Note: the PDK is modified. The flow below ran on ASAP7 with modified .lib files, in which the cells' delays, pin capacitances and power were randomly rescaled. The results are therefore not those of the original ASAP7. The other PDK files (.lef, .gds, wire RC) are unchanged.

<file path="src/rtl/control_sequencer_if.sv">
// Control bundle between the hardwired sequencer and the ALU datapath system.
// The master side drives every datapath control; the slave side returns IR and flags.
interface control_sequencer_if;
    logic [15:0] IR_Out;
    logic [3:0]  ALU_Flags;
    logic [2:0]  RF_O1Sel;
    logic [2:0]  RF_O2Sel;
    logic [1:0]  RF_FunSel;
    logic [3:0]  RF_RSel;
    logic [3:0]  RF_TSel;
    logic [3:0]  ALU_FunSel;
    logic [1:0]  ARF_OutASel;
    logic [1:0]  ARF_OutBSel;
    logic [1:0]  ARF_FunSel;
    logic [3:0]  ARF_RSel;
    logic        IR_LH;
    logic        IR_Enable;
    logic [1:0]  IR_FunSel;
    logic        Mem_WR;
    logic        Mem_CS;
    logic [1:0]  MuxASel;
    logic [1:0]  MuxBSel;
    logic        MuxCSel;

    modport master (
        input  IR_Out, ALU_Flags,
        output RF_O1Sel, RF_O2Sel, RF_FunSel, RF_RSel, RF_TSel, ALU_FunSel,
               ARF_OutASel, ARF_OutBSel, ARF_FunSel, ARF_RSel,
               IR_LH, IR_Enable, IR_FunSel, Mem_WR, Mem_CS,
               MuxASel, MuxBSel, MuxCSel
    );

    modport slave (
        output IR_Out, ALU_Flags,
        input  RF_O1Sel, RF_O2Sel, RF_FunSel, RF_RSel, RF_TSel, ALU_FunSel,
               ARF_OutASel, ARF_OutBSel, ARF_FunSel, ARF_RSel,
               IR_LH, IR_Enable, IR_FunSel, Mem_WR, Mem_CS,
               MuxASel, MuxBSel, MuxCSel
    );
endinterface

</file>
<file path="src/rtl/control_sequencer.sv">
// Hardwired fetch/decode/execute sequencer for the ALU datapath: 16 opcodes,
// two-byte fetch, up to three execute cycles, Z flag latched on ALU ops.
module control_sequencer #(
    parameter logic [7:0] INIT_PC = 8'h00
) (
    input  logic                       Clock,
    input  logic                       Reset,
    control_sequencer_if.master        bus,
    output logic [2:0]                 State,
    output logic                       Halted
);

    typedef enum logic [2:0] {
        INIT = 3'd0, F0 = 3'd1, F1 = 3'd2, F2 = 3'd3,
        E0   = 3'd4, E1 = 3'd5, E2 = 3'd6, HALT = 3'd7
    } state_t;

    state_t      state, state_nxt;
    logic        z_latch, z_nxt;
    logic [3:0]  op;
    logic [1:0]  rd, rs;
    logic [3:0]  rd_onehot;
    logic [2:0]  rd_osel, rs_osel;
    logic        is_alu;
    logic [3:0]  alu_code;

    assign op        = bus.IR_Out[15:12];
    assign rd        = bus.IR_Out[11:10];
    assign rs        = bus.IR_Out[9:8];
    assign rd_onehot = 4'b1000 >> rd;
    assign rd_osel   = {1'b1, rd};
    assign rs_osel   = {1'b1, rs};
    assign is_alu    = op inside {4'h4, 4'h5, 4'h6, 4'h7, 4'h8, 4'hE};

    always_comb begin
        case (op)
            4'h4:    alu_code = 4'b0100;
            4'h5:    alu_code = 4'b0101;
            4'h6:    alu_code = 4'b0111;
            4'h7:    alu_code = 4'b1000;
            4'h8:    alu_code = 4'b1010;
            4'hE:    alu_code = 4'b0001;
            default: alu_code = 4'b0000;
        endcase
    end

    // NOTE: async reset drops straight into INIT, so an aborted store never reaches Mem_WR.
    always_ff @(posedge Clock or posedge Reset) begin
        if (Reset) begin
            state   <= INIT;
            z_latch <= 1'b0;
        end else begin
            state   <= state_nxt;
            z_latch <= z_nxt;
        end
    end

    // NOTE: every output gets its idle value first, so no path can infer a latch.
    always_comb begin
        state_nxt       = state;
        z_nxt           = z_latch;
        bus.RF_O1Sel    = 3'b000;
        bus.RF_O2Sel    = 3'b000;
        bus.RF_FunSel   = 2'b00;
        bus.RF_RSel     = 4'b0000;
        bus.RF_TSel     = 4'b0000;
        bus.ALU_FunSel  = 4'b0000;
        bus.ARF_OutASel = 2'b00;
        bus.ARF_OutBSel = 2'b00;
        bus.ARF_FunSel  = 2'b00;
        bus.ARF_RSel    = 4'b0000;
        bus.IR_LH       = 1'b0;
        bus.IR_Enable   = 1'b0;
        bus.IR_FunSel   = 2'b00;
        bus.Mem_WR      = 1'b0;
        bus.Mem_CS      = 1'b1;
        bus.MuxASel     = 2'b00;
        bus.MuxBSel     = 2'b00;
        bus.MuxCSel     = 1'b0;
        Halted          = 1'b0;

        case (state)
            INIT: begin
                bus.RF_RSel    = 4'b1111;
                bus.RF_TSel    = 4'b1111;
                bus.ARF_RSel   = 4'b1111;
                bus.IR_Enable  = 1'b1;
                // A nonzero start address is loaded instead of cleared.
                if (INIT_PC != 8'h00) begin
                    bus.ARF_FunSel = 2'b01;
                    bus.MuxBSel    = 2'b10;
                end
                state_nxt = F0;
            end
            F0: begin
                bus.ARF_OutBSel = 2'b11;
                state_nxt       = F1;
            end
            F1, F2: begin
                bus.Mem_CS      = 1'b0;
                bus.IR_Enable   = 1'b1;
                bus.IR_FunSel   = 2'b01;
                bus.IR_LH       = (state == F2);
                bus.ARF_FunSel  = 2'b10;
                bus.ARF_RSel    = 4'b1000;
                bus.ARF_OutBSel = 2'b11;
                state_nxt       = (state == F1) ? F2 : E0;
            end
            E0: begin
                state_nxt = F0;
                case (op)
                    4'h1: begin
                        bus.MuxASel   = 2'b10;
                        bus.RF_FunSel = 2'b01;
                        bus.RF_RSel   = rd_onehot;
                    end
                    4'h9, 4'hA: begin
                        bus.RF_FunSel = (op == 4'h9) ? 2'b11 : 2'b10;
                        bus.RF_RSel   = rd_onehot;
                    end
                    4'hB, 4'hC, 4'hD: begin
                        if (op == 4'hB || (op == 4'hC && z_latch) || (op == 4'hD && !z_latch)) begin
                            bus.MuxBSel    = 2'b10;
                            bus.ARF_FunSel = 2'b01;
                            bus.ARF_RSel   = 4'b1000;
                        end
                    end
                    4'h2, 4'h3: begin
                        bus.MuxBSel    = 2'b10;
                        bus.ARF_FunSel = 2'b01;
                        bus.ARF_RSel   = 4'b0100;
                        if (op == 4'h3) bus.RF_O1Sel = rd_osel;
                        state_nxt = E1;
                    end
                    4'hF: state_nxt = HALT;
                    default: begin
                        if (is_alu) begin
                            bus.RF_O1Sel = rd_osel;
                            bus.RF_O2Sel = rs_osel;
                            state_nxt    = E1;
                        end
                    end
                endcase
            end
            E1: begin
                state_nxt = F0;
                if (op == 4'h2) begin
                    bus.Mem_CS    = 1'b0;
                    bus.MuxASel   = 2'b01;
                    bus.RF_FunSel = 2'b01;
                    bus.RF_RSel   = rd_onehot;
                end else if (op == 4'h3) begin
                    bus.RF_O1Sel = rd_osel;
                    state_nxt    = E2;
                end else if (is_alu) begin
                    bus.RF_O1Sel   = rd_osel;
                    bus.RF_O2Sel   = rs_osel;
                    bus.ALU_FunSel = alu_code;
                    state_nxt      = E2;
                end
            end
            E2: begin
                state_nxt = F0;
                if (op == 4'h3) begin
                    bus.Mem_CS = 1'b0;
                    bus.Mem_WR = 1'b1;
                end else if (is_alu) begin
                    bus.RF_O1Sel   = rd_osel;
                    bus.RF_O2Sel   = rs_osel;
                    bus.ALU_FunSel = alu_code;
                    bus.RF_FunSel  = 2'b01;
                    bus.RF_RSel    = rd_onehot;
                    z_nxt          = bus.ALU_Flags[3];
                end
            end
            HALT: Halted = 1'b1;
            default: state_nxt = INIT;
        endcase
    end

    assign State = state;

endmodule
</file>
<file path="src/flat_wrapper.sv">
// flat-port wrapper written by rule: the top's interface ports become plain ports
module control_sequencer_flat 
#(
    parameter logic [7:0] INIT_PC = 8'h00
)
  (Clock, Reset, State, Halted, bus_IR_Out, bus_ALU_Flags, bus_RF_O1Sel, bus_RF_O2Sel, bus_RF_FunSel, bus_RF_RSel, bus_RF_TSel, bus_ALU_FunSel, bus_ARF_OutASel, bus_ARF_OutBSel, bus_ARF_FunSel, bus_ARF_RSel, bus_IR_LH, bus_IR_Enable, bus_IR_FunSel, bus_Mem_WR, bus_Mem_CS, bus_MuxASel, bus_MuxBSel, bus_MuxCSel);
  control_sequencer_if bus_i ();
  input  logic Clock;
  input  logic Reset;
  output logic [2:0] State;
  output logic Halted;
  input wire logic [$bits(bus_i.IR_Out)-1:0] bus_IR_Out;
  input wire logic [$bits(bus_i.ALU_Flags)-1:0] bus_ALU_Flags;
  output wire logic [$bits(bus_i.RF_O1Sel)-1:0] bus_RF_O1Sel;
  output wire logic [$bits(bus_i.RF_O2Sel)-1:0] bus_RF_O2Sel;
  output wire logic [$bits(bus_i.RF_FunSel)-1:0] bus_RF_FunSel;
  output wire logic [$bits(bus_i.RF_RSel)-1:0] bus_RF_RSel;
  output wire logic [$bits(bus_i.RF_TSel)-1:0] bus_RF_TSel;
  output wire logic [$bits(bus_i.ALU_FunSel)-1:0] bus_ALU_FunSel;
  output wire logic [$bits(bus_i.ARF_OutASel)-1:0] bus_ARF_OutASel;
  output wire logic [$bits(bus_i.ARF_OutBSel)-1:0] bus_ARF_OutBSel;
  output wire logic [$bits(bus_i.ARF_FunSel)-1:0] bus_ARF_FunSel;
  output wire logic [$bits(bus_i.ARF_RSel)-1:0] bus_ARF_RSel;
  output wire logic [$bits(bus_i.IR_LH)-1:0] bus_IR_LH;
  output wire logic [$bits(bus_i.IR_Enable)-1:0] bus_IR_Enable;
  output wire logic [$bits(bus_i.IR_FunSel)-1:0] bus_IR_FunSel;
  output wire logic [$bits(bus_i.Mem_WR)-1:0] bus_Mem_WR;
  output wire logic [$bits(bus_i.Mem_CS)-1:0] bus_Mem_CS;
  output wire logic [$bits(bus_i.MuxASel)-1:0] bus_MuxASel;
  output wire logic [$bits(bus_i.MuxBSel)-1:0] bus_MuxBSel;
  output wire logic [$bits(bus_i.MuxCSel)-1:0] bus_MuxCSel;
  assign bus_i.IR_Out = bus_IR_Out;
  assign bus_i.ALU_Flags = bus_ALU_Flags;
  assign bus_RF_O1Sel = bus_i.RF_O1Sel;
  assign bus_RF_O2Sel = bus_i.RF_O2Sel;
  assign bus_RF_FunSel = bus_i.RF_FunSel;
  assign bus_RF_RSel = bus_i.RF_RSel;
  assign bus_RF_TSel = bus_i.RF_TSel;
  assign bus_ALU_FunSel = bus_i.ALU_FunSel;
  assign bus_ARF_OutASel = bus_i.ARF_OutASel;
  assign bus_ARF_OutBSel = bus_i.ARF_OutBSel;
  assign bus_ARF_FunSel = bus_i.ARF_FunSel;
  assign bus_ARF_RSel = bus_i.ARF_RSel;
  assign bus_IR_LH = bus_i.IR_LH;
  assign bus_IR_Enable = bus_i.IR_Enable;
  assign bus_IR_FunSel = bus_i.IR_FunSel;
  assign bus_Mem_WR = bus_i.Mem_WR;
  assign bus_Mem_CS = bus_i.Mem_CS;
  assign bus_MuxASel = bus_i.MuxASel;
  assign bus_MuxBSel = bus_i.MuxBSel;
  assign bus_MuxCSel = bus_i.MuxCSel;
  control_sequencer #(.INIT_PC(INIT_PC)) u_core (.Clock(Clock), .Reset(Reset), .bus(bus_i), .State(State), .Halted(Halted));
endmodule
</file>
<file path="config.mk">
export PLATFORM = asap7
export DESIGN_NAME = control_sequencer_flat
export DESIGN_NICKNAME = d
export VERILOG_FILES = /design/src/rtl/control_sequencer_if.sv /design/src/rtl/control_sequencer.sv /design/src/flat_wrapper.sv
export SDC_FILE = /design/constraint.sdc
export NUM_CORES = 1
export LEC_CHECK = 0
export BC_NLDM_LIB_FILES = /design/modified/asap7sc7p5t_AO_RVT_FF_nldm_211120.lib /design/modified/asap7sc7p5t_INVBUF_RVT_FF_nldm_220122.lib /design/modified/asap7sc7p5t_OA_RVT_FF_nldm_211120.lib /design/modified/asap7sc7p5t_SIMPLE_RVT_FF_nldm_211120.lib /design/modified/asap7sc7p5t_SEQ_RVT_FF_nldm_220123.lib
export BUFFER_PORTS_ARGS = -buffer_cell BUFx2_ASAP7_75t_R
export CAP_MARGIN = 20
export CORE_AREA = 1 1 6.6 6.8
export CORNER = BC
export DETAILED_ROUTE_END_ITERATION = 12
export DIE_AREA = 0 0 7.6 7.8
export PLACE_DENSITY = 0.83
export SLEW_MARGIN = 15
export SYNTH_ARGS = -nofsm -noshare
export SYNTH_HDL_FRONTEND = slang
export SYNTH_SLANG_ARGS = --single-unit
</file>
<file path="constraint.sdc">
# times in ps, capacitances in fF
create_clock -name Clock -period 373 [get_ports Clock]
set_input_delay 37.3 -clock Clock [delete_from_list [all_inputs] [get_ports Clock]]
set_output_delay 37.3 -clock Clock [all_outputs]
set_load 2 [all_outputs]
</file>
<file path="asap7_excerpts/config.mk">
# Some lines of asap7/config.mk
# The design's config.mk overrides what is set with ?=.
export DONT_USE_CELLS          = *x1p*_ASAP7* *xp*_ASAP7*
export DONT_USE_CELLS          += SDF* ICG*
export IO_PLACER_H             ?= M4
export IO_PLACER_V             ?= M5
export MIN_ROUTING_LAYER       ?= M2
export MIN_CLK_ROUTING_LAYER   ?= M4
export MAX_ROUTING_LAYER       ?= M7
</file>
<file path="asap7_excerpts/tech.lef">
# Some lines of asap7/lef/asap7_tech_1x_201209.lef
LAYER M1
  TYPE ROUTING ;
  DIRECTION VERTICAL ;
  PITCH 0.036 ;
  WIDTH 0.018 ;
END M1
LAYER M2
  TYPE ROUTING ;
  DIRECTION HORIZONTAL ;
  WIDTH 0.018 ;
  PITCH 0.045 0.036 ;
END M2
LAYER M3
  TYPE ROUTING ;
  DIRECTION VERTICAL ;
  PITCH 0.036 ;
  WIDTH 0.018 ;
END M3
LAYER M4
  TYPE ROUTING ;
  DIRECTION HORIZONTAL ;
  PITCH 0.048 ;
  WIDTH 0.024 ;
END M4
LAYER M5
  TYPE ROUTING ;
  DIRECTION VERTICAL ;
  PITCH 0.048 ;
  WIDTH 0.024 ;
END M5
LAYER M6
  TYPE ROUTING ;
  DIRECTION HORIZONTAL ;
  PITCH 0.064 ;
  WIDTH 0.032 ;
END M6
LAYER M7
  TYPE ROUTING ;
  DIRECTION VERTICAL ;
  PITCH 0.064 ;
  WIDTH 0.032 ;
  TYPE ROUTING ;
  DIRECTION VERTICAL ;
END M7
# Some lines of asap7/lef/asap7sc7p5t_28_R_1x_220121a.lef
SITE asap7sc7p5t
  CLASS CORE ;
  SIZE 0.054 BY 0.270 ;
END asap7sc7p5t
</file>
<file path="asap7_excerpts/setRC.tcl">
# Some lines of asap7/setRC.tcl
# Resistance in kohm and capacitance in fF, per um of wire. Final timing uses extracted values instead.
set_layer_rc -layer M2 -resistance 4.62311E-02 -capacitance 1.84542E-01
set_layer_rc -layer M3 -resistance 3.63251E-02 -capacitance 1.53955E-01
set_layer_rc -layer M4 -resistance 2.03083E-02 -capacitance 1.89434E-01
set_layer_rc -layer M5 -resistance 1.93005E-02 -capacitance 1.71593E-01
set_layer_rc -layer M6 -resistance 1.18619E-02 -capacitance 1.76146E-01
set_layer_rc -layer M7 -resistance 1.25311E-02 -capacitance 1.47030E-01
set_wire_rc -signal -resistance 3.23151E-02 -capacitance 1.73323E-01
set_wire_rc -clock -resistance 5.13971E-02 -capacitance 1.44549E-01
</file>
<file path="asap7_excerpts/modified/cells.lib">
/* Modified .lib (not the original ASAP7 values) */
/* Excerpt of the modified library that the flow read. It holds, for a selection of cell families,
   the type with the most total area after synthesis (run 1). Some cells of the worst setup path
   after layout (run 1) are included. Delay tables are given for some arcs of that path, cut to the
   rows and columns near its slews and loads. The other tables are samples, cut to their first index
   points. All files have the units and conditions of the first. Other cells, attributes and tables
   are omitted. */
/* /design/modified/asap7sc7p5t_AO_RVT_FF_nldm_211120.lib (modified) */
library (asap7sc7p5t_AO_RVT_FF_nldm_211120) {
  delay_model : table_lookup;
  capacitive_load_unit (1,ff);
  leakage_power_unit : "1pW";
  time_unit : "1ps";
  voltage_unit : "1V";
  nom_voltage : 0.77;
  lu_table_template (delay_template_7x7_x1) {
    variable_1 : input_net_transition;
    variable_2 : total_output_net_capacitance;
  }
  cell (AO21x1_ASAP7_75t_R) {
    area : 0.08748;
    leakage_power () {
      value : 82.8353;
    }
    pin (Y) {
      direction : output;
      function : "(A1 * A2) + (B)";
      timing () {
        related_pin : "A1";
        timing_sense : positive_unate;
        timing_type : combinational;
        cell_rise (delay_template_7x7_x1) {
          index_1 ("5, 10, 20");
          index_2 ("0.72, 1.44");
          values ( \
            "14.8897, 17.6365", \
            "15.9499, 18.7012", \
            "17.7052, 20.5068" \
          );
        }
      }
    }
    pin (A1) {
      direction : input;
      capacitance : 0.651008;
      rise_capacitance : 0.651008;
      fall_capacitance : 0.642177;
    }
    pin (A2) {
      direction : input;
      capacitance : 0.665882;
      rise_capacitance : 0.665882;
      fall_capacitance : 0.665701;
    }
    pin (B) {
      direction : input;
      capacitance : 0.666186;
      rise_capacitance : 0.658159;
      fall_capacitance : 0.666186;
    }
  }
}
/* /design/modified/asap7sc7p5t_INVBUF_RVT_FF_nldm_220122.lib (modified) */
library (asap7sc7p5t_INVBUF_RVT_FF_nldm_211120) {
  lu_table_template (delay_template_7x7_x1) {
    variable_1 : input_net_transition;
    variable_2 : total_output_net_capacitance;
  }
  power_lut_template (power_template_7x7_x1) {
    variable_1 : input_transition_time;
    variable_2 : total_output_net_capacitance;
  }
  cell (BUFx2_ASAP7_75t_R) {
    area : 0.0729;
    leakage_power () {
      value : 101.765;
    }
    pin (Y) {
      direction : output;
      function : "A";
      timing () {
        related_pin : "A";
        timing_sense : positive_unate;
        timing_type : combinational;
        cell_rise (delay_template_7x7_x1) {
          index_1 ("5, 10");
          index_2 ("1.44, 2.88");
          values ( \
            "15.0146, 17.7206", \
            "16.8187, 19.5178" \
          );
        }
      }
      internal_power () {
        related_pin : "A";
        rise_power (power_template_7x7_x1) {
          index_1 ("5, 10");
          index_2 ("1.44, 2.88");
          values ( \
            "0.401046, 0.419348", \
            "0.389042, 0.404978" \
          );
        }
      }
    }
    pin (A) {
      direction : input;
      capacitance : 0.652057;
      rise_capacitance : 0.652057;
      fall_capacitance : 0.651678;
    }
  }
  cell (INVx1_ASAP7_75t_R) {
    area : 0.04374;
    leakage_power () {
      value : 20.8744;
    }
    pin (Y) {
      direction : output;
      function : "!A";
      timing () {
        related_pin : "A";
        timing_sense : negative_unate;
        timing_type : combinational;
        cell_rise (delay_template_7x7_x1) {
          index_1 ("5, 10");
          index_2 ("0.72, 1.44");
          values ( \
            "6.69248, 9.2372", \
            "8.59699, 11.4041" \
          );
        }
      }
    }
    pin (A) {
      direction : input;
      capacitance : 0.670042;
      rise_capacitance : 0.670004;
      fall_capacitance : 0.670042;
    }
  }
}
/* /design/modified/asap7sc7p5t_OA_RVT_FF_nldm_211120.lib (modified) */
library (asap7sc7p5t_OA_RVT_FF_nldm_211120) {
  lu_table_template (delay_template_7x7_x1) {
    variable_1 : input_net_transition;
    variable_2 : total_output_net_capacitance;
  }
  cell (OA211x2_ASAP7_75t_R) {
    area : 0.11664;
    pin (Y) {
      direction : output;
      function : "(A1 * B * C) + (A2 * B * C)";
      timing () {
        related_pin : "A2";
        timing_sense : positive_unate;
        timing_type : combinational;
        cell_fall (delay_template_7x7_x1) {
          index_1 ("10, 20, 40, 80");
          index_2 ("2.88, 5.76, 11.52");
          values ( \
            "30.5586, 35.8385, 44.7905", \
            "34.1076, 39.3297, 48.2815", \
            "40.6213, 45.8706, 54.9021", \
            "50.5813, 56.0923, 65.2769" \
          );
        }
      }
    }
    pin (A1) {
      direction : input;
      capacitance : 0.622341;
      rise_capacitance : 0.617135;
      fall_capacitance : 0.622341;
    }
    pin (A2) {
      direction : input;
      capacitance : 0.655982;
      rise_capacitance : 0.655577;
      fall_capacitance : 0.655982;
    }
    pin (B) {
      direction : input;
      capacitance : 0.50257;
      rise_capacitance : 0.50257;
      fall_capacitance : 0.494835;
    }
    pin (C) {
      direction : input;
      capacitance : 0.51435;
      rise_capacitance : 0.51435;
      fall_capacitance : 0.505013;
    }
  }
  cell (OAI21x1_ASAP7_75t_R) {
    area : 0.11664;
    leakage_power () {
      value : 60.4392;
    }
    pin (Y) {
      direction : output;
      function : "(!A1 * !A2) + (!B)";
    }
    pin (A1) {
      direction : input;
      capacitance : 1.42509;
      rise_capacitance : 1.42509;
      fall_capacitance : 1.40866;
    }
    pin (A2) {
      direction : input;
      capacitance : 1.24076;
      rise_capacitance : 1.23925;
      fall_capacitance : 1.24076;
    }
    pin (B) {
      direction : input;
      capacitance : 1.58572;
      rise_capacitance : 1.58501;
      fall_capacitance : 1.58572;
    }
  }
}
/* /design/modified/asap7sc7p5t_SIMPLE_RVT_FF_nldm_211120.lib (modified) */
library (asap7sc7p5t_SIMPLE_RVT_FF_nldm_250407) {
  lu_table_template (delay_template_7x7) {
    variable_1 : input_net_transition;
    variable_2 : total_output_net_capacitance;
  }
  power_lut_template (power_template_7x7) {
    variable_1 : input_transition_time;
    variable_2 : total_output_net_capacitance;
  }
  cell (AND2x2_ASAP7_75t_R) {
    area : 0.08748;
    cell_leakage_power : 84.0783;
    leakage_power () {
      value : 84.0783;
    }
    pin (Y) {
      direction : output;
      function : "(A * B)";
      internal_power () {
        related_pin : "B";
        rise_power (power_template_7x7) {
          index_1 ("5, 10");
          index_2 ("1.44, 2.88");
          values ( \
            "0.923958, 0.954813", \
            "0.909987, 0.936957" \
          );
        }
      }
    }
    pin (A) {
      direction : input;
      capacitance : 0.554216;
      rise_capacitance : 0.554216;
      fall_capacitance : 0.543151;
    }
    pin (B) {
      direction : input;
      capacitance : 0.565471;
      rise_capacitance : 0.564616;
      fall_capacitance : 0.565471;
    }
  }
  cell (AND2x4_ASAP7_75t_R) {
    area : 0.1458;
    pin (Y) {
      direction : output;
      function : "(A * B)";
      timing () {
        related_pin : "A";
        timing_sense : positive_unate;
        timing_type : combinational;
        cell_rise (delay_template_7x7) {
          index_1 ("20, 40, 80");
          index_2 ("2.88, 5.76, 11.52");
          values ( \
            "25.4215, 29.2171, 35.7791", \
            "29.0873, 32.9568, 39.6192", \
            "33.9889, 37.965, 44.7214" \
          );
        }
      }
    }
    pin (A) {
      direction : input;
      capacitance : 1.10572;
      rise_capacitance : 1.10572;
      fall_capacitance : 1.08357;
    }
    pin (B) {
      direction : input;
      capacitance : 1.06555;
      rise_capacitance : 1.06366;
      fall_capacitance : 1.06555;
    }
  }
  cell (NAND2x1_ASAP7_75t_R) {
    area : 0.08748;
    cell_leakage_power : 71.5623;
    leakage_power () {
      value : 71.5623;
    }
    pin (Y) {
      direction : output;
      function : "(!A) + (!B)";
    }
    pin (A) {
      direction : input;
      capacitance : 0.938713;
      rise_capacitance : 0.938713;
      fall_capacitance : 0.90942;
    }
    pin (B) {
      direction : input;
      capacitance : 0.940078;
      rise_capacitance : 0.938678;
      fall_capacitance : 0.940078;
    }
  }
  cell (NAND3x2_ASAP7_75t_R) {
    area : 0.2916;
    pin (Y) {
      direction : output;
      function : "(!A) + (!B) + (!C)";
      timing () {
        related_pin : "A";
        timing_sense : negative_unate;
        timing_type : combinational;
        cell_rise (delay_template_7x7) {
          index_1 ("20, 40, 80");
          index_2 ("2.88, 5.76, 11.52");
          values ( \
            "23.4094, 30.6255, 43.7694", \
            "30.6737, 40.0732, 54.9993", \
            "41.4506, 53.7776, 73.2417" \
          );
        }
      }
    }
    pin (A) {
      direction : input;
      capacitance : 2.51526;
      rise_capacitance : 2.50644;
      fall_capacitance : 2.51526;
    }
    pin (B) {
      direction : input;
      capacitance : 2.45422;
      rise_capacitance : 2.45422;
      fall_capacitance : 2.37612;
    }
    pin (C) {
      direction : input;
      capacitance : 2.27705;
      rise_capacitance : 2.27705;
      fall_capacitance : 2.19243;
    }
  }
  cell (NOR2x1_ASAP7_75t_R) {
    area : 0.08748;
    cell_leakage_power : 32.5698;
    leakage_power () {
      value : 32.5698;
    }
    pin (Y) {
      direction : output;
      function : "(!A * !B)";
      timing () {
        related_pin : "A";
        timing_sense : negative_unate;
        timing_type : combinational;
        cell_rise (delay_template_7x7) {
          index_1 ("5, 10, 20");
          index_2 ("0.72, 1.44, 2.88");
          values ( \
            "9.33562, 11.9348, 17.0185", \
            "11.0125, 13.6947, 18.8038", \
            "13.1729, 16.3707, 22.0478" \
          );
        }
      }
    }
    pin (A) {
      direction : input;
      capacitance : 1.34001;
      rise_capacitance : 1.29488;
      fall_capacitance : 1.34001;
    }
    pin (B) {
      direction : input;
      capacitance : 1.35815;
      rise_capacitance : 1.35815;
      fall_capacitance : 1.35574;
    }
  }
  cell (OR3x1_ASAP7_75t_R) {
    area : 0.08748;
    cell_leakage_power : 53.1489;
    leakage_power () {
      value : 53.1489;
    }
    pin (Y) {
      direction : output;
      function : "(A) + (B) + (C)";
    }
    pin (A) {
      direction : input;
      capacitance : 0.758286;
      rise_capacitance : 0.758286;
      fall_capacitance : 0.756862;
    }
    pin (B) {
      direction : input;
      capacitance : 0.711297;
      rise_capacitance : 0.697694;
      fall_capacitance : 0.711297;
    }
    pin (C) {
      direction : input;
      capacitance : 0.749671;
      rise_capacitance : 0.734469;
      fall_capacitance : 0.749671;
    }
  }
  cell (OR3x2_ASAP7_75t_R) {
    area : 0.10206;
    pin (Y) {
      direction : output;
      function : "(A) + (B) + (C)";
      timing () {
        related_pin : "C";
        timing_sense : positive_unate;
        timing_type : combinational;
        cell_fall (delay_template_7x7) {
          index_1 ("10, 20");
          index_2 ("5.76, 11.52");
          values ( \
            "47.4576, 58.881", \
            "49.9091, 61.3187" \
          );
        }
      }
    }
    pin (A) {
      direction : input;
      capacitance : 0.759302;
      rise_capacitance : 0.759302;
      fall_capacitance : 0.758102;
    }
    pin (B) {
      direction : input;
      capacitance : 0.711235;
      rise_capacitance : 0.697499;
      fall_capacitance : 0.711235;
    }
    pin (C) {
      direction : input;
      capacitance : 0.746353;
      rise_capacitance : 0.731227;
      fall_capacitance : 0.746353;
    }
  }
  cell (TIEHIx1_ASAP7_75t_R) {
    area : 0.04374;
    cell_leakage_power : 0.67458;
    leakage_power () {
      value : 0.67458;
    }
    pin (H) {
      direction : output;
      function : "1";
    }
  }
  cell (XOR2x2_ASAP7_75t_R) {
    area : 0.16038;
    cell_leakage_power : 111.981;
    leakage_power () {
      value : 111.981;
    }
    pin (Y) {
      direction : output;
      function : "(A * !B) + (!A * B)";
      timing () {
        related_pin : "A";
        timing_sense : non_unate;
        timing_type : combinational;
        cell_rise (delay_template_7x7) {
          index_1 ("5, 10, 20");
          index_2 ("1.44, 2.88");
          values ( \
            "35.2064, 39.1465", \
            "37.4427, 41.3892", \
            "41.3321, 45.2818" \
          );
        }
      }
    }
    pin (A) {
      direction : input;
      capacitance : 0.936076;
      rise_capacitance : 0.863596;
      fall_capacitance : 0.936076;
    }
    pin (B) {
      direction : input;
      capacitance : 1.01684;
      rise_capacitance : 1.01684;
      fall_capacitance : 1.01069;
    }
  }
}
/* /design/modified/asap7sc7p5t_SEQ_RVT_FF_nldm_220123.lib (modified) */
library (asap7sc7p5t_SEQ_RVT_FF_nldm_220123) {
  lu_table_template (delay_template_7x7) {
    variable_1 : input_net_transition;
    variable_2 : total_output_net_capacitance;
  }
  power_lut_template (passive_power_template_7x1) {
    variable_1 : input_transition_time;
  }
  cell (DFFASRHQNx1_ASAP7_75t_R) {
    area : 0.37908;
    leakage_power () {
      value : 127.75;
    }
    pin (QN) {
      direction : output;
      function : "IQN";
      timing () {
        related_pin : "CLK";
        timing_sense : non_unate;
        timing_type : rising_edge;
        cell_fall (delay_template_7x7) {
          index_1 ("5, 10");
          index_2 ("5.76, 11.52, 23.04");
          values ( \
            "78.9459, 100.696, 139.522", \
            "81.0949, 102.844, 141.637" \
          );
        }
      }
    }
    pin (CLK) {
      direction : input;
      capacitance : 0.618877;
      rise_capacitance : 0.618877;
      fall_capacitance : 0.618638;
      internal_power () {
        when : "(!D * !RESETN * !SETN * !QN)";
        rise_power (passive_power_template_7x1) {
          index_1 ("5, 10");
          values ( \
            "0.56196, 0.553829" \
          );
        }
      }
    }
    pin (D) {
      direction : input;
      capacitance : 0.766818;
      rise_capacitance : 0.766818;
      fall_capacitance : 0.763229;
    }
    pin (RESETN) {
      direction : input;
      capacitance : 0.987578;
      rise_capacitance : 0.987578;
      fall_capacitance : 0.984373;
    }
    pin (SETN) {
      direction : input;
      capacitance : 1.43229;
      rise_capacitance : 1.4294;
      fall_capacitance : 1.43229;
    }
    ff (IQN,IQNN) {
      clear : "!SETN";
      clocked_on : "CLK";
      next_state : "!D";
      preset : "!RESETN";
    }
  }
}
</file>
The following results are with the modified .lib, not the original.
---- Word level (Yosys, flattened, before mapping) ----
Index checks and enable logic that the tools add are counted.
word-level totals
  input port bits ......................... 22
  bits in registers ....................... 4
  word-level logic and storage cells ...... 103
  output and inout port bits .............. 45
operators by class
  mux-type cells .......................... 57
  reductions and logical operators ........ 20
  bitwise gates (word level) .............. 1
  equal/unequal tests ..................... 22
  shift-type cells ........................ 1
operator list
  kind                                                  count
  2-to-1 mux 3 bit                                      14
  2-to-1 mux 4 bit                                      9
  equality test 4 bit (second input constant)           8
  case mux 3 bit (3 select lines)                       3
  case mux 4 bit (6 select lines)                       1
  case mux 2 bit (2 select lines)                       5
  equality test 4 x 3 -> 1 bit (second input constant)  4
  case mux 4 bit (2 select lines)                       2
  case mux 4 bit (4 select lines)                       1
  case mux 3 bit (5 select lines)                       1
  equality test 3 bit (second input constant)           4
  2-to-1 mux 1 bit                                      12
  case mux 4 bit (3 select lines)                       1
  OR reduction 3 bit                                    4
  2-to-1 mux 2 bit                                      5
  OR reduction 9 bit                                    1
  equality test 4 x 2 -> 1 bit (second input constant)  2
  OR reduction 2 bit                                    4
  OR reduction 7 bit                                    1
  equality test 3 x 2 -> 1 bit (second input constant)  2
  case mux 2 bit (3 select lines)                       1
  case mux 3 bit (2 select lines)                       1
  nonzero test 6 bit                                    1
  OR reduction 6 bit                                    1
  other kinds (11)                                      13

---- Logic depth before layout (Yosys ltp) ----
Gate-level depths: netlist (run 1).
  depth in word-level cells ............... 7
  gate-level depth with buffers ........... 6
  gate-level depth less buffers ........... 5

---- Worst setup path after synthesis (run 1) ----
OpenSTA, ideal clock, no wires.
  kind .................................... register to output
  start ................................... register u_core.state[0] (netlist: u_core.State[0])
  end ..................................... output bus_RF_RSel[0]
  data required time ...................... 335.7 ps
  path buffers ............................ 1
  setup slack ............................. 84.7 ps
  arrival ................................. 251.0 ps
  cell stages (with the launch flop) ...... 7
  cells stage by stage .................... DFFASRHQNx1 > BUFx6f > OR2x2 > OR5x1 > OA211x2 > NAND3x2 > AND2x4
on the way
  word-level cells in the longest chain between the ends .. 2
  elaborated cells on any way between the ends .. 5
  classes of those cells .................. 3 x eq/ne; 1 x mux; 1 x reduce/logical
RTL lines
  item                                                      line                     source
  start: declaration                                        control_sequencer.sv:18  state_t state, state_nxt;
  start signal: assignment                                  control_sequencer.sv:53  state <= state_nxt;
  equality test 3 bit or logical NOT 3 bit (tied branches)  control_sequencer.sv:82  case (state)
  case mux 4 bit (4 select lines) (*)                       control_sequencer.sv:82
  end: declaration                                          flat_wrapper.sv:17       output wire logic [$bits(bus_i.RF_RSel)-1:0] bus_RF_RSel;
Mark *: on every way between the ends. The rest lies on a longest branch, timed or not.

---- Worst setup path in the final report (run 1) ----
  start ................................... register u_core.state[1] (netlist: u_core.State[1])
  end ..................................... output bus_RF_RSel[1]
The elaborated chain is that of the path after synthesis.

---- Use of the excerpt's cells after synthesis (run 1) ----
instances and area
  cell                           count  area of all instances (um^2)
  DFFASRHQNx1                    4      1.516
  BUFx2                          15     1.094
  AND2x2                         11     0.962
  NAND2x1                        10     0.875
  NOR2x1                         9      0.787
  OR3x1                          8      0.700
  AO21x1                         6      0.525
  OAI21x1                        4      0.467
  AND2x4                         3      0.437
  INVx1                          10     0.437
  NAND3x2                        1      0.292
  OA211x2                        2      0.233
  XOR2x2                         1      0.160
  OR3x2                          1      0.102
  TIEHIx1                        1      0.044
  types not in the excerpt (18)  40     4.505
  total                          126    13.137

---- Worst setup path after layout (run 1), arc by arc ----
Extracted parasitics: loads include the wires, and delays are computed at the effective capacitance, not at the whole load.
start of the path
  kind .................................... register to output
  launch clock arrival .................... 30.8 ps
arcs
  cell         timing arc  edges         wire delay to the input (ps)  input transition (ps)  load capacitance (fF)  arc delay (ps)  arrival at the output (ps)
  DFFASRHQNx1  CLK to QN   rise to fall  0.0                           8.9                    7.70                   87.2            118.0
  BUFx3        A to Y      fall to fall  1.5                           73.2                   3.73                   34.5            154.1
  OR3x2        C to Y      fall to fall  0.2                           13.9                   7.23                   51.0            205.3
  OA211x2      A2 to Y     fall to fall  0.2                           37.1                   3.98                   41.5            247.0
  NAND3x2      A to Y      fall to rise  0.4                           21.0                   4.45                   27.6            275.0
  AND2x4       A to Y      rise to rise  0.4                           39.7                   0.69                   26.1            301.5
  BUFx2        A to Y      rise to rise  0.1                           8.7                    2.28                   17.8            319.3
at the end point
  arrival ................................. 319.6 ps
  data required time ...................... 335.7 ps
  setup slack ............................. 16.1 ps

The following results are with the modified .lib, not the original.
==> results of run 1 <==
[logic make-up after synthesis]
kind of cell    count (synthesis)  synth area share (%)
compound gates                 19                  15.8
xor+xnor                        1                  1.22
buf+inv                        33                  18.5
flops                           4                  11.5
other cells                     2                 0.666
simple gates                   67                  52.3
[state kept, by name, indices dropped and copies added, names as in the netlist]
register / flops
u_core.State: 3
u_core.z_latch: 1
[metal layers]
metal | GRT usage [%] | vias up | wire length, um
M7 | 0 | - | 0
M4 | 2.69 | 25 | 36
M5 | 2.62 | 0 | 21
M2 | 14.1 | 613 | 120
M3 | 10.9 | 96 | 129
M6 | 0 | 0 | 0
M1 | - | 489 | -
[cell usage in the layout, fill, tap and decap left out, drive strengths merged]
master	count
OR3	9
AOI211	1
AND3	6
OR4	2
OA21	4
AO21	6
NAND3	2
OA33	1
TIELO	5
NOR3	1
OR2	6
OR5	3
NAND2	11
AND2	14
OA211	2
XOR2	1
AO32	1
TIEHI	4
AND5	2
BUF	57
DFFASRHQN	4
NOR2	9
AND4	2
OAI21	4
INV	13
[final timing paths]
kind,cells after the start,slack [ps],start,end
worst max register to register,5,91,u_core.State[1],u_core.State[2]
max in group asynchronous,2,354,Reset,u_core.State[0]
worst min register to register,2,74,u_core.z_latch,u_core.z_latch
worst min-delay path,2,7,Reset,u_core.z_latch
worst max-delay path,6,16,u_core.State[1],bus_RF_RSel[1]
min in group Clock,3,50,bus_ALU_Flags[3],u_core.z_latch
[final cells by class]
type / count / area share [%]
tie: 9 / 2.31
multi-input combinational: 87 / 53.3
sequential: 4 / 8.89
timing repair buffer: 54 / 23.4
tap: 42 / 7.18
inverter: 13 / 3.59
clock buffer: 3 / 1.28
[power groups by stage]
stage	logic [mW]	registers [mW]	clock network [mW]
floorplan	0.249	0.0565	0
global placement	0.326	0.0631	0
detailed placement	0.327	0.0632	0
CTS	0.328	0.0626	0.0267
global route	0.337	0.0635	0.0277
finish	0.326	0.0626	0.0264
[per-stage QoR]
step	hold WS, ps	instances	power (mW)	util [%]
finish	7.28	212	0.415	54.1
global route	7.15	212	0.428	54.1
CTS	6.26	212	0.417	54.1
detailed placement	41.2	209	0.390	53.4
global placement	41.2	209	0.389	53.4
floorplan	28.9	133	0.306	-
==> impl_results.md, run 1 <==
- Crit-path cells: BUFx3 -> OR3x2 -> OA211x2 -> NAND3x2 -> AND2x4 -> BUFx2
- CP Max Fanout: 9
- Filler instances: 186
- CP Capture Type: primary output
- Largest delay share family, worst path: simple AND/OR/NAND/NOR gates
- Detailed Place HPWL: 263 um
- N_diodes: 0
- Vias per inst: between 5 and 6
- # setup viols final: 0
- Net Sw Frac: a little under two fifths
- Largest cells by area after synthesis: DFFASRHQNx1 12%, BUFx2 8.3%, AND2x2 7.3%, NAND2x1 6.7%, NOR2x1 6.0%
- Remaining antenna violation count: 0
- Tmin final: 357 ps
- Largest net degree at the start of global routing: 12
- Syn Std Cell Area: between 10 and 15 um2
- Top cells by count, synth: 15 x BUFx2, 11 x AND2x2, 10 x INVx1, 10 x NAND2x1, 9 x NOR2x1
- Die area: around 59 um2
- Internal power: ~0.26 mW
- Ports: 67
- Final hold vios: 0
- Cell with the most instances after synthesis: BUFx2
- H-tree depth: 1
- Wire length per cell: around 1.4 um
- FF+latch area: about 1.5 um2
- Sequential fraction of the synthesis area: a little under an eighth
- Crit path kind: reg -> out
- Synth top area share: between 10% and 20%
- Leakage power: 10.0 nW
- Global-route wire length before repair: between 400 and 500 um
- Critical Path Source Type: flip-flop
- Top cell type by total area after synthesis: DFFASRHQNx1
- Slew Limit Fails: 0
- CTS clk-pin slew, worst paths: 9 ps
- Status: completed
- DR vias: between 1000 and 1500
- Total GRT Usage: under 10%
- Max VDD drop: roughly 0.013 V
- Clk Latency, worst-skew pair: just over 30 ps
- Post-Syn Area per Cell: 0.104 um2
- # port buffers: 50
- Post-place setup slack: between 50 and 60 ps
- # hold bufs at CTS: 0
- Worst slew pin tran: just under 80 ps
- Achievable Freq: 2800 MHz
- Yosys warns: 1
- Critical Path AT: between 300 and 400 ps
- Pre-antenna DRT Iters: 4
- Pwr dens: between 20000 and 25000 nW/um2
- Sequential share of power: between 10% and 20%
- Clock Skew: roughly 1.3 ps
- Comb power frac: between 70% and 80%
- Design area: approximately 17 um2
- Netlist cell types: 33
- Setup TNS: 0 ps
- Multi-input logic area: 9.10 um2
- Clk root buf: BUFx2
- Final WL: just over 300 um
- Max-Cap Viols: 0
- CORE AREA: between 30 and 40 um2
- Die width: 7.60 um
- Ys async rst share: 100%
- Global route overflow: 0
- Crit path largest cell delay: ~87 ps
- Post-synthesis cell count: 126
- Clock buffer depth: 2
- Critical path buffers and inverters: 2
- Seq cells post-synth: 4
- Synth-to-layout area growth: 29.9%
- Sw Pwr: 0.158 mW
- Die extent in y: 7.80 um
- Tcrit/Tclk final: a little over nine tenths
- Worst EP required: 336 ps
- Primary FF master, synth: DFFASRHQNx1
- Share of cells above drive strength 1: approximately 54%
- Post-CTS Setup Repair Bufs: 0
- Vias in the first global route: approximately 1100
- Slew headroom: around three quarters
- Post-CTS sizing: 0
- Setup slack after layout: approximately 16 ps
- GP Congestion: 0.477
- Drt drc: 0
- Initial DRC count: 40
- Max stage delay cell, worst path: DFFASRHQNx1
- Hold Crit Class: in -> async
- Nets: 194
- Cts bufs inserted: 3
- Starting Density: a little over two fifths
- Clk sinks: 4
- CTS tree: done
- Area after DPL: 16.8 um2
- Rows: 21
- Power share of the clock group: approximately 6.4%
- RSZ-0062 raised after global routing: false
Power figures use the tool's default switching activity.
==> run 2: changes to the inputs <==
CORE_AREA = 1 1 6.4 6.6   (was 1 1 6.6 6.8)
DIE_AREA = 0 0 7.4 7.6   (was 0 0 7.6 7.8)
PLACE_DENSITY = 0.88   (was 0.83)
clock period = 446 ps   (was 373 ps; I/O delays follow)
The following results are with the modified .lib, not the original.
==> run 2 against run 1 <==
Against the previous run:
- register-to-register slack better by 60 ps
- clock skew up 0.083 ps
- combinational power down 21%
- routed wire length up 0.98%
- die area down 5.1%
- critical path depth unchanged
- first-iteration DRC count down 38%
- highest routed layer unchanged
==> impl_results.md, run 2 (synthesized netlist as in run 1, its figures left out) <==
- Status: completed
- Tcrit/Tclk final: 85.2%
- CP Max Fanout: 9
- Post-CTS sizing: 0
- GP Congestion: approximately 0.5
- Largest net degree at the start of global routing: 14
- Share of cells above drive strength 1: 53.3%
- DR vias: 1210
- Die width: roughly 7.4 um
- Post-CTS Setup Repair Bufs: 0
- Detailed Place HPWL: roughly 270 um
- Vias per inst: 5.85
- Setup TNS: 0 ps
- Vias in the first global route: approximately 1200
- Clock buffer depth: 2
- Worst EP required: 401 ps
- Total GRT Usage: 6.70%
- Final hold vios: 0
- Hold Crit Class: in -> async
- Filler instances: roughly 160
- Drt drc: 0
- Crit path kind: reg -> out
- Wire length per cell: between 1 and 1.5 um
- RSZ-0062 raised after global routing: false
- Clk root buf: BUFx2
- Clk sinks: 4
- N_diodes: 0
- Pre-antenna DRT Iters: 2
- Rows: 20
- Max FFs per register: 3
- Cts bufs inserted: 3
- Global route overflow: 0
- Ports: 67
- Critical Path AT: around 340 ps
- Die extent in y: about 7.6 um
- Multi-input logic area: ~9 um2
- # hold bufs at CTS: 0
- Slew headroom: around two thirds
- Critical Path Source Type: flip-flop
- Tmin final: ~380 ps
- Leakage power: roughly 9.8 nW
- Global-route wire length before repair: about 500 um
- Die area: ~56 um2
- Slew Limit Fails: 0
- Clock Skew: about 1.4 ps
- Synth-to-layout area growth: 27.4%
- Starting Density: 45.5%
- CORE AREA: around 29 um2
- Clk Latency, worst-skew pair: between 30 and 40 ps
- Max-Cap Viols: 0
- Achievable Freq: roughly 2600 MHz
- CTS tree: done
- H-tree depth: 1
- Pwr dens: slightly above 20000 nW/um2
- CP Capture Type: primary output
- Nets: 191
- Remaining antenna violation count: 0
- Initial DRC count: 25
- Leading cell types in the layout, fill and taps excluded: 53 x BUFx2, 11 x AND2x2, 10 x INVx1, 10 x NAND2x1, 9 x NOR2x1
- Final WL: approximately 310 um
- CTS clk-pin slew, worst paths: between 9 and 10 ps
- Post-place setup slack: ~100 ps
- Max VDD drop: around 0.011 V
- FF+latch area: roughly 1.5 um2
- # port buffers: 50
- Worst slew pin tran: 104 ps
- # setup viols final: 0
- Leading cell type in the layout, fill and taps excluded: BUFx2
- Setup slack after layout: between 60 and 70 ps
-- run 2: cell types whose count changed in the layout (fill, tap and decap cells not counted) --
cell / previous run / this run
BUFx3: 4 / 1
-- run 2: area by class of cell --
type                            instances  area share (%)
Inverter                               13            3.66
Tap cell                               40            6.97
Clock buffer                            3            1.31
Multi-Input combinational cell         87            54.4
Tie cell                                9            2.35
Timing Repair Buffer                   51            22.3
Sequential cell                         4            9.06
-- run 2: worst paths after layout --
path / startpoint / endpoint / slack (ps) / cells past startpoint
worst max-delay path: u_core.State[0] / bus_RF_RSel[2] / 66 / 6
worst min-delay path: Reset / u_core.State[1] / 13 / 2
worst max register to register: u_core.State[1] / u_core.State[2] / 151 / 5
worst min register to register: u_core.z_latch / u_core.z_latch / 74 / 2
max in group asynchronous: Reset / u_core.State[0] / 420 / 2
min in group Clock: bus_ALU_Flags[3] / u_core.z_latch / 59 / 3
-- run 2: critical path: stages (launching register included) --
cell	delay, ps
DFFASRHQNx1	94
OR2x2	44
OR5x1	52
OA211x2	41
NAND3x2	28
AND2x4	26
BUFx2	18
-- run 2: stage by stage --
stage	total power [mW]	utilization (%)	area, um2	std cells	hold WS [ps]
2_1_floorplan	0.256	-	13.4	133	36.2
3_3_place_gp	0.313	57.2	16.5	204	49.3
3_5_place_dp	0.316	57.2	16.5	204	48.8
4_1_cts	0.338	58.0	16.7	207	13.0
5_1_grt	0.347	58.0	16.7	207	12.8
6_report	0.337	58.0	16.7	207	13.4
-- run 2: metal layers --
layer	track usage [%]	wire, um	part of all wire, %
M6	0	0	0
M2	12.7	84	27
M5	3.36	22	7.1
M4	3.66	58	19
M3	13.2	144	46
M7	0	0	0
-- run 2: where the power goes --
group          switching (mW)  total (mW)  internal, mW
Clock                 0.00625      0.0220        0.0157
Combinational           0.108       0.256         0.148
Sequential             0.0177      0.0585        0.0408
Total                   0.132       0.337         0.204
==> run 3: changes to the inputs <==
BUFFER_PORTS_ARGS = not set   (was -buffer_cell BUFx2_ASAP7_75t_R)
CORE_AREA = 1 1 5.8 6   (was 1 1 6.4 6.6)
CTS_BUF_LIST = BUFx16f_ASAP7_75t_R   (was not set)
DIE_AREA = 0 0 6.8 7   (was 0 0 7.4 7.6)
DONT_BUFFER_PORTS = 1   (was not set)
PLACE_DENSITY = 0.8   (was 0.88)
The following results are with the modified .lib, not the original.
==> run 3 against run 2 <==
Against the previous run:
- critical path depth decreased by 1
- sequential power increased by 6.2%
- sequential cell count unchanged
- design area decreased by 18%
==> impl_results.md, run 3 (synthesized netlist as in run 1, its figures left out) <==
- N_diodes: 0
- Vias in the first global route: 992
- GP Congestion: around 0.52
- CORE AREA: around 23 um2
- Pwr dens: between 20000 and 30000 nW/um2
- Clk root buf: BUFx16f
- Wire length per cell: approximately 1.8 um
- Synth-to-layout area growth: 4.99%
- Clk Latency, worst-skew pair: around 31 ps
- Crit-path cells: INVx1 -> AND5x1 -> INVx1 -> OA33x2 -> NAND2x1
- Slew Limit Fails: 0
- Setup slack after layout: between 60 and 70 ps
- Crit-path most repeated cell: INVx1
- Rows: 18
- Global route overflow: 0
- Die area: 47.6 um2
- Critical Path AT: approximately 340 ps
- Post-place setup slack: 95.9 ps
- Status: completed
- Slew headroom: 67.0%
- Ports: 67
- Final hold vios: 0
- Final WL: between 200 and 300 um
- Setup TNS: 0 ps
- Leakage power: between 7 and 8 nW
- RSZ-0062 raised after global routing: false
- Crit path largest cell delay: 96 ps
- Share of cells above drive strength 1: about a third
- CTS tree: done
- Clock Skew: between 0.7 and 0.8 ps
- CTS clk-pin slew, worst paths: roughly 6.0 ps
- Largest delay share family, worst path: flip-flops
- Total GRT Usage: under 10%
- Max-Cap Viols: 0
- Max FFs per register: 3
- Clk sinks: 4
- Worst slew pin tran: around 110 ps
- CP Max Fanout: 12
- CP Capture Type: primary output
- Remaining antenna violation count: 0
- M3 wire length: roughly 130 um
- Initial DRC count: 21
- Achievable Freq: ~2600 MHz
- # port buffers: 0
- Worst path depth: 5
- Die extent in y: approximately 7 um
- Critical Path Source Type: flip-flop
- Die width: approximately 6.8 um
- Pre-antenna DRT Iters: 3
- # setup viols final: 0
- Post-CTS sizing: 0
- Cts bufs inserted: 3
- Wl on M2: ~86 um
- Vias per inst: between 6 and 7
- Worst reg2reg path depth: 4
- Crit path kind: reg -> out
- Tmin final: roughly 380 ps
- Starting Density: between 50% and 60%
- Leading cell types in the layout, fill and taps excluded: 11 x AND2x2, 10 x INVx1, 10 x NAND2x1
- M4 wire length: 43 um
- Worst EP required: about 400 ps
- Drt drc: 0
- H-tree depth: 1
- Nets: approximately 140
- Largest net degree at the start of global routing: 14
- Hold Crit Class: in -> async
- Critical path buffers and inverters: 2
- Clock buffer depth: 2
- Tcrit/Tclk final: a little under nine tenths
- DR vias: 1020
- Max stage delay cell, worst path: DFFASRHQNx1
- Max VDD drop: about 0.013 V
- Leading cell type in the layout, fill and taps excluded: AND2x2
- Detailed Place HPWL: around 230 um
- Global-route wire length before repair: about 450 um
-- run 3: cell count changes in the layout (fill, tap and decap cells not counted), sizes merged --
| cell | change |
|---|---|
| BUF | -49 |
-- run 3: report_power, final --
group	switching (mW)	internal [mW]	leakage [nW]
logic	0.0887	0.0827	6.20
registers	0.0211	0.0409	0.319
clock network	0.0122	0.108	1.14
-- run 3: worst paths after layout --
| kind | start | slack (ps) | to |
|---|---|---|---|
| worst max register to register | u_core.State[2] | 147 | u_core.State[1] |
| worst max-delay path | u_core.State[2] | 63 | bus_MuxBSel[1] |
| min in group Clock | bus_ALU_Flags[3] | 46 | u_core.z_latch |
| worst min-delay path | Reset | 15 | u_core.State[1] |
| worst min register to register | u_core.z_latch | 75 | u_core.z_latch |
| max in group asynchronous | Reset | 419 | u_core.State[2] |
-- run 3: layout make-up --
class                           count  area (um2)
Fill cell                         141        9.30
Sequential cell                     4        1.52
Multi-Input combinational cell     87        9.10
Tap cell                           36        1.05
Timing Repair Buffer                2       0.160
Clock buffer                        3       0.962
Tie cell                            9       0.394
Inverter                           13       0.612
-- run 3: timing repair --
action / 4_1_cts / 5_1_grt
hold endpoints to repair: 2 / 0
setup buffers: 0 / 0
hold buffers: 1 / 0
-- run 3: stage by stage --
step | hold WS (ps) | utilization (%) | power [mW] | area [um2] | cells
finish | 15.3 | 59.7 | 0.354 | 13.8 | 154
global route | 15.4 | 59.7 | 0.364 | 13.8 | 154
CTS | 14.9 | 59.7 | 0.356 | 13.8 | 154
detailed placement | 34.9 | 55.2 | 0.234 | 12.8 | 150
global placement | 35.1 | 55.2 | 0.233 | 12.8 | 150
floorplan | 36.2 | - | 0.256 | 13.4 | 133
-- run 3: routing by layer --
layer,up-vias,GRT usage (%),part of all wire [%]
M4,26,3.80,15
M1,385,-,-
M6,0,0.146,0
M5,5,3.28,7.8
M2,518,14.4,31
M7,-,0,0
M3,86,13.9,46
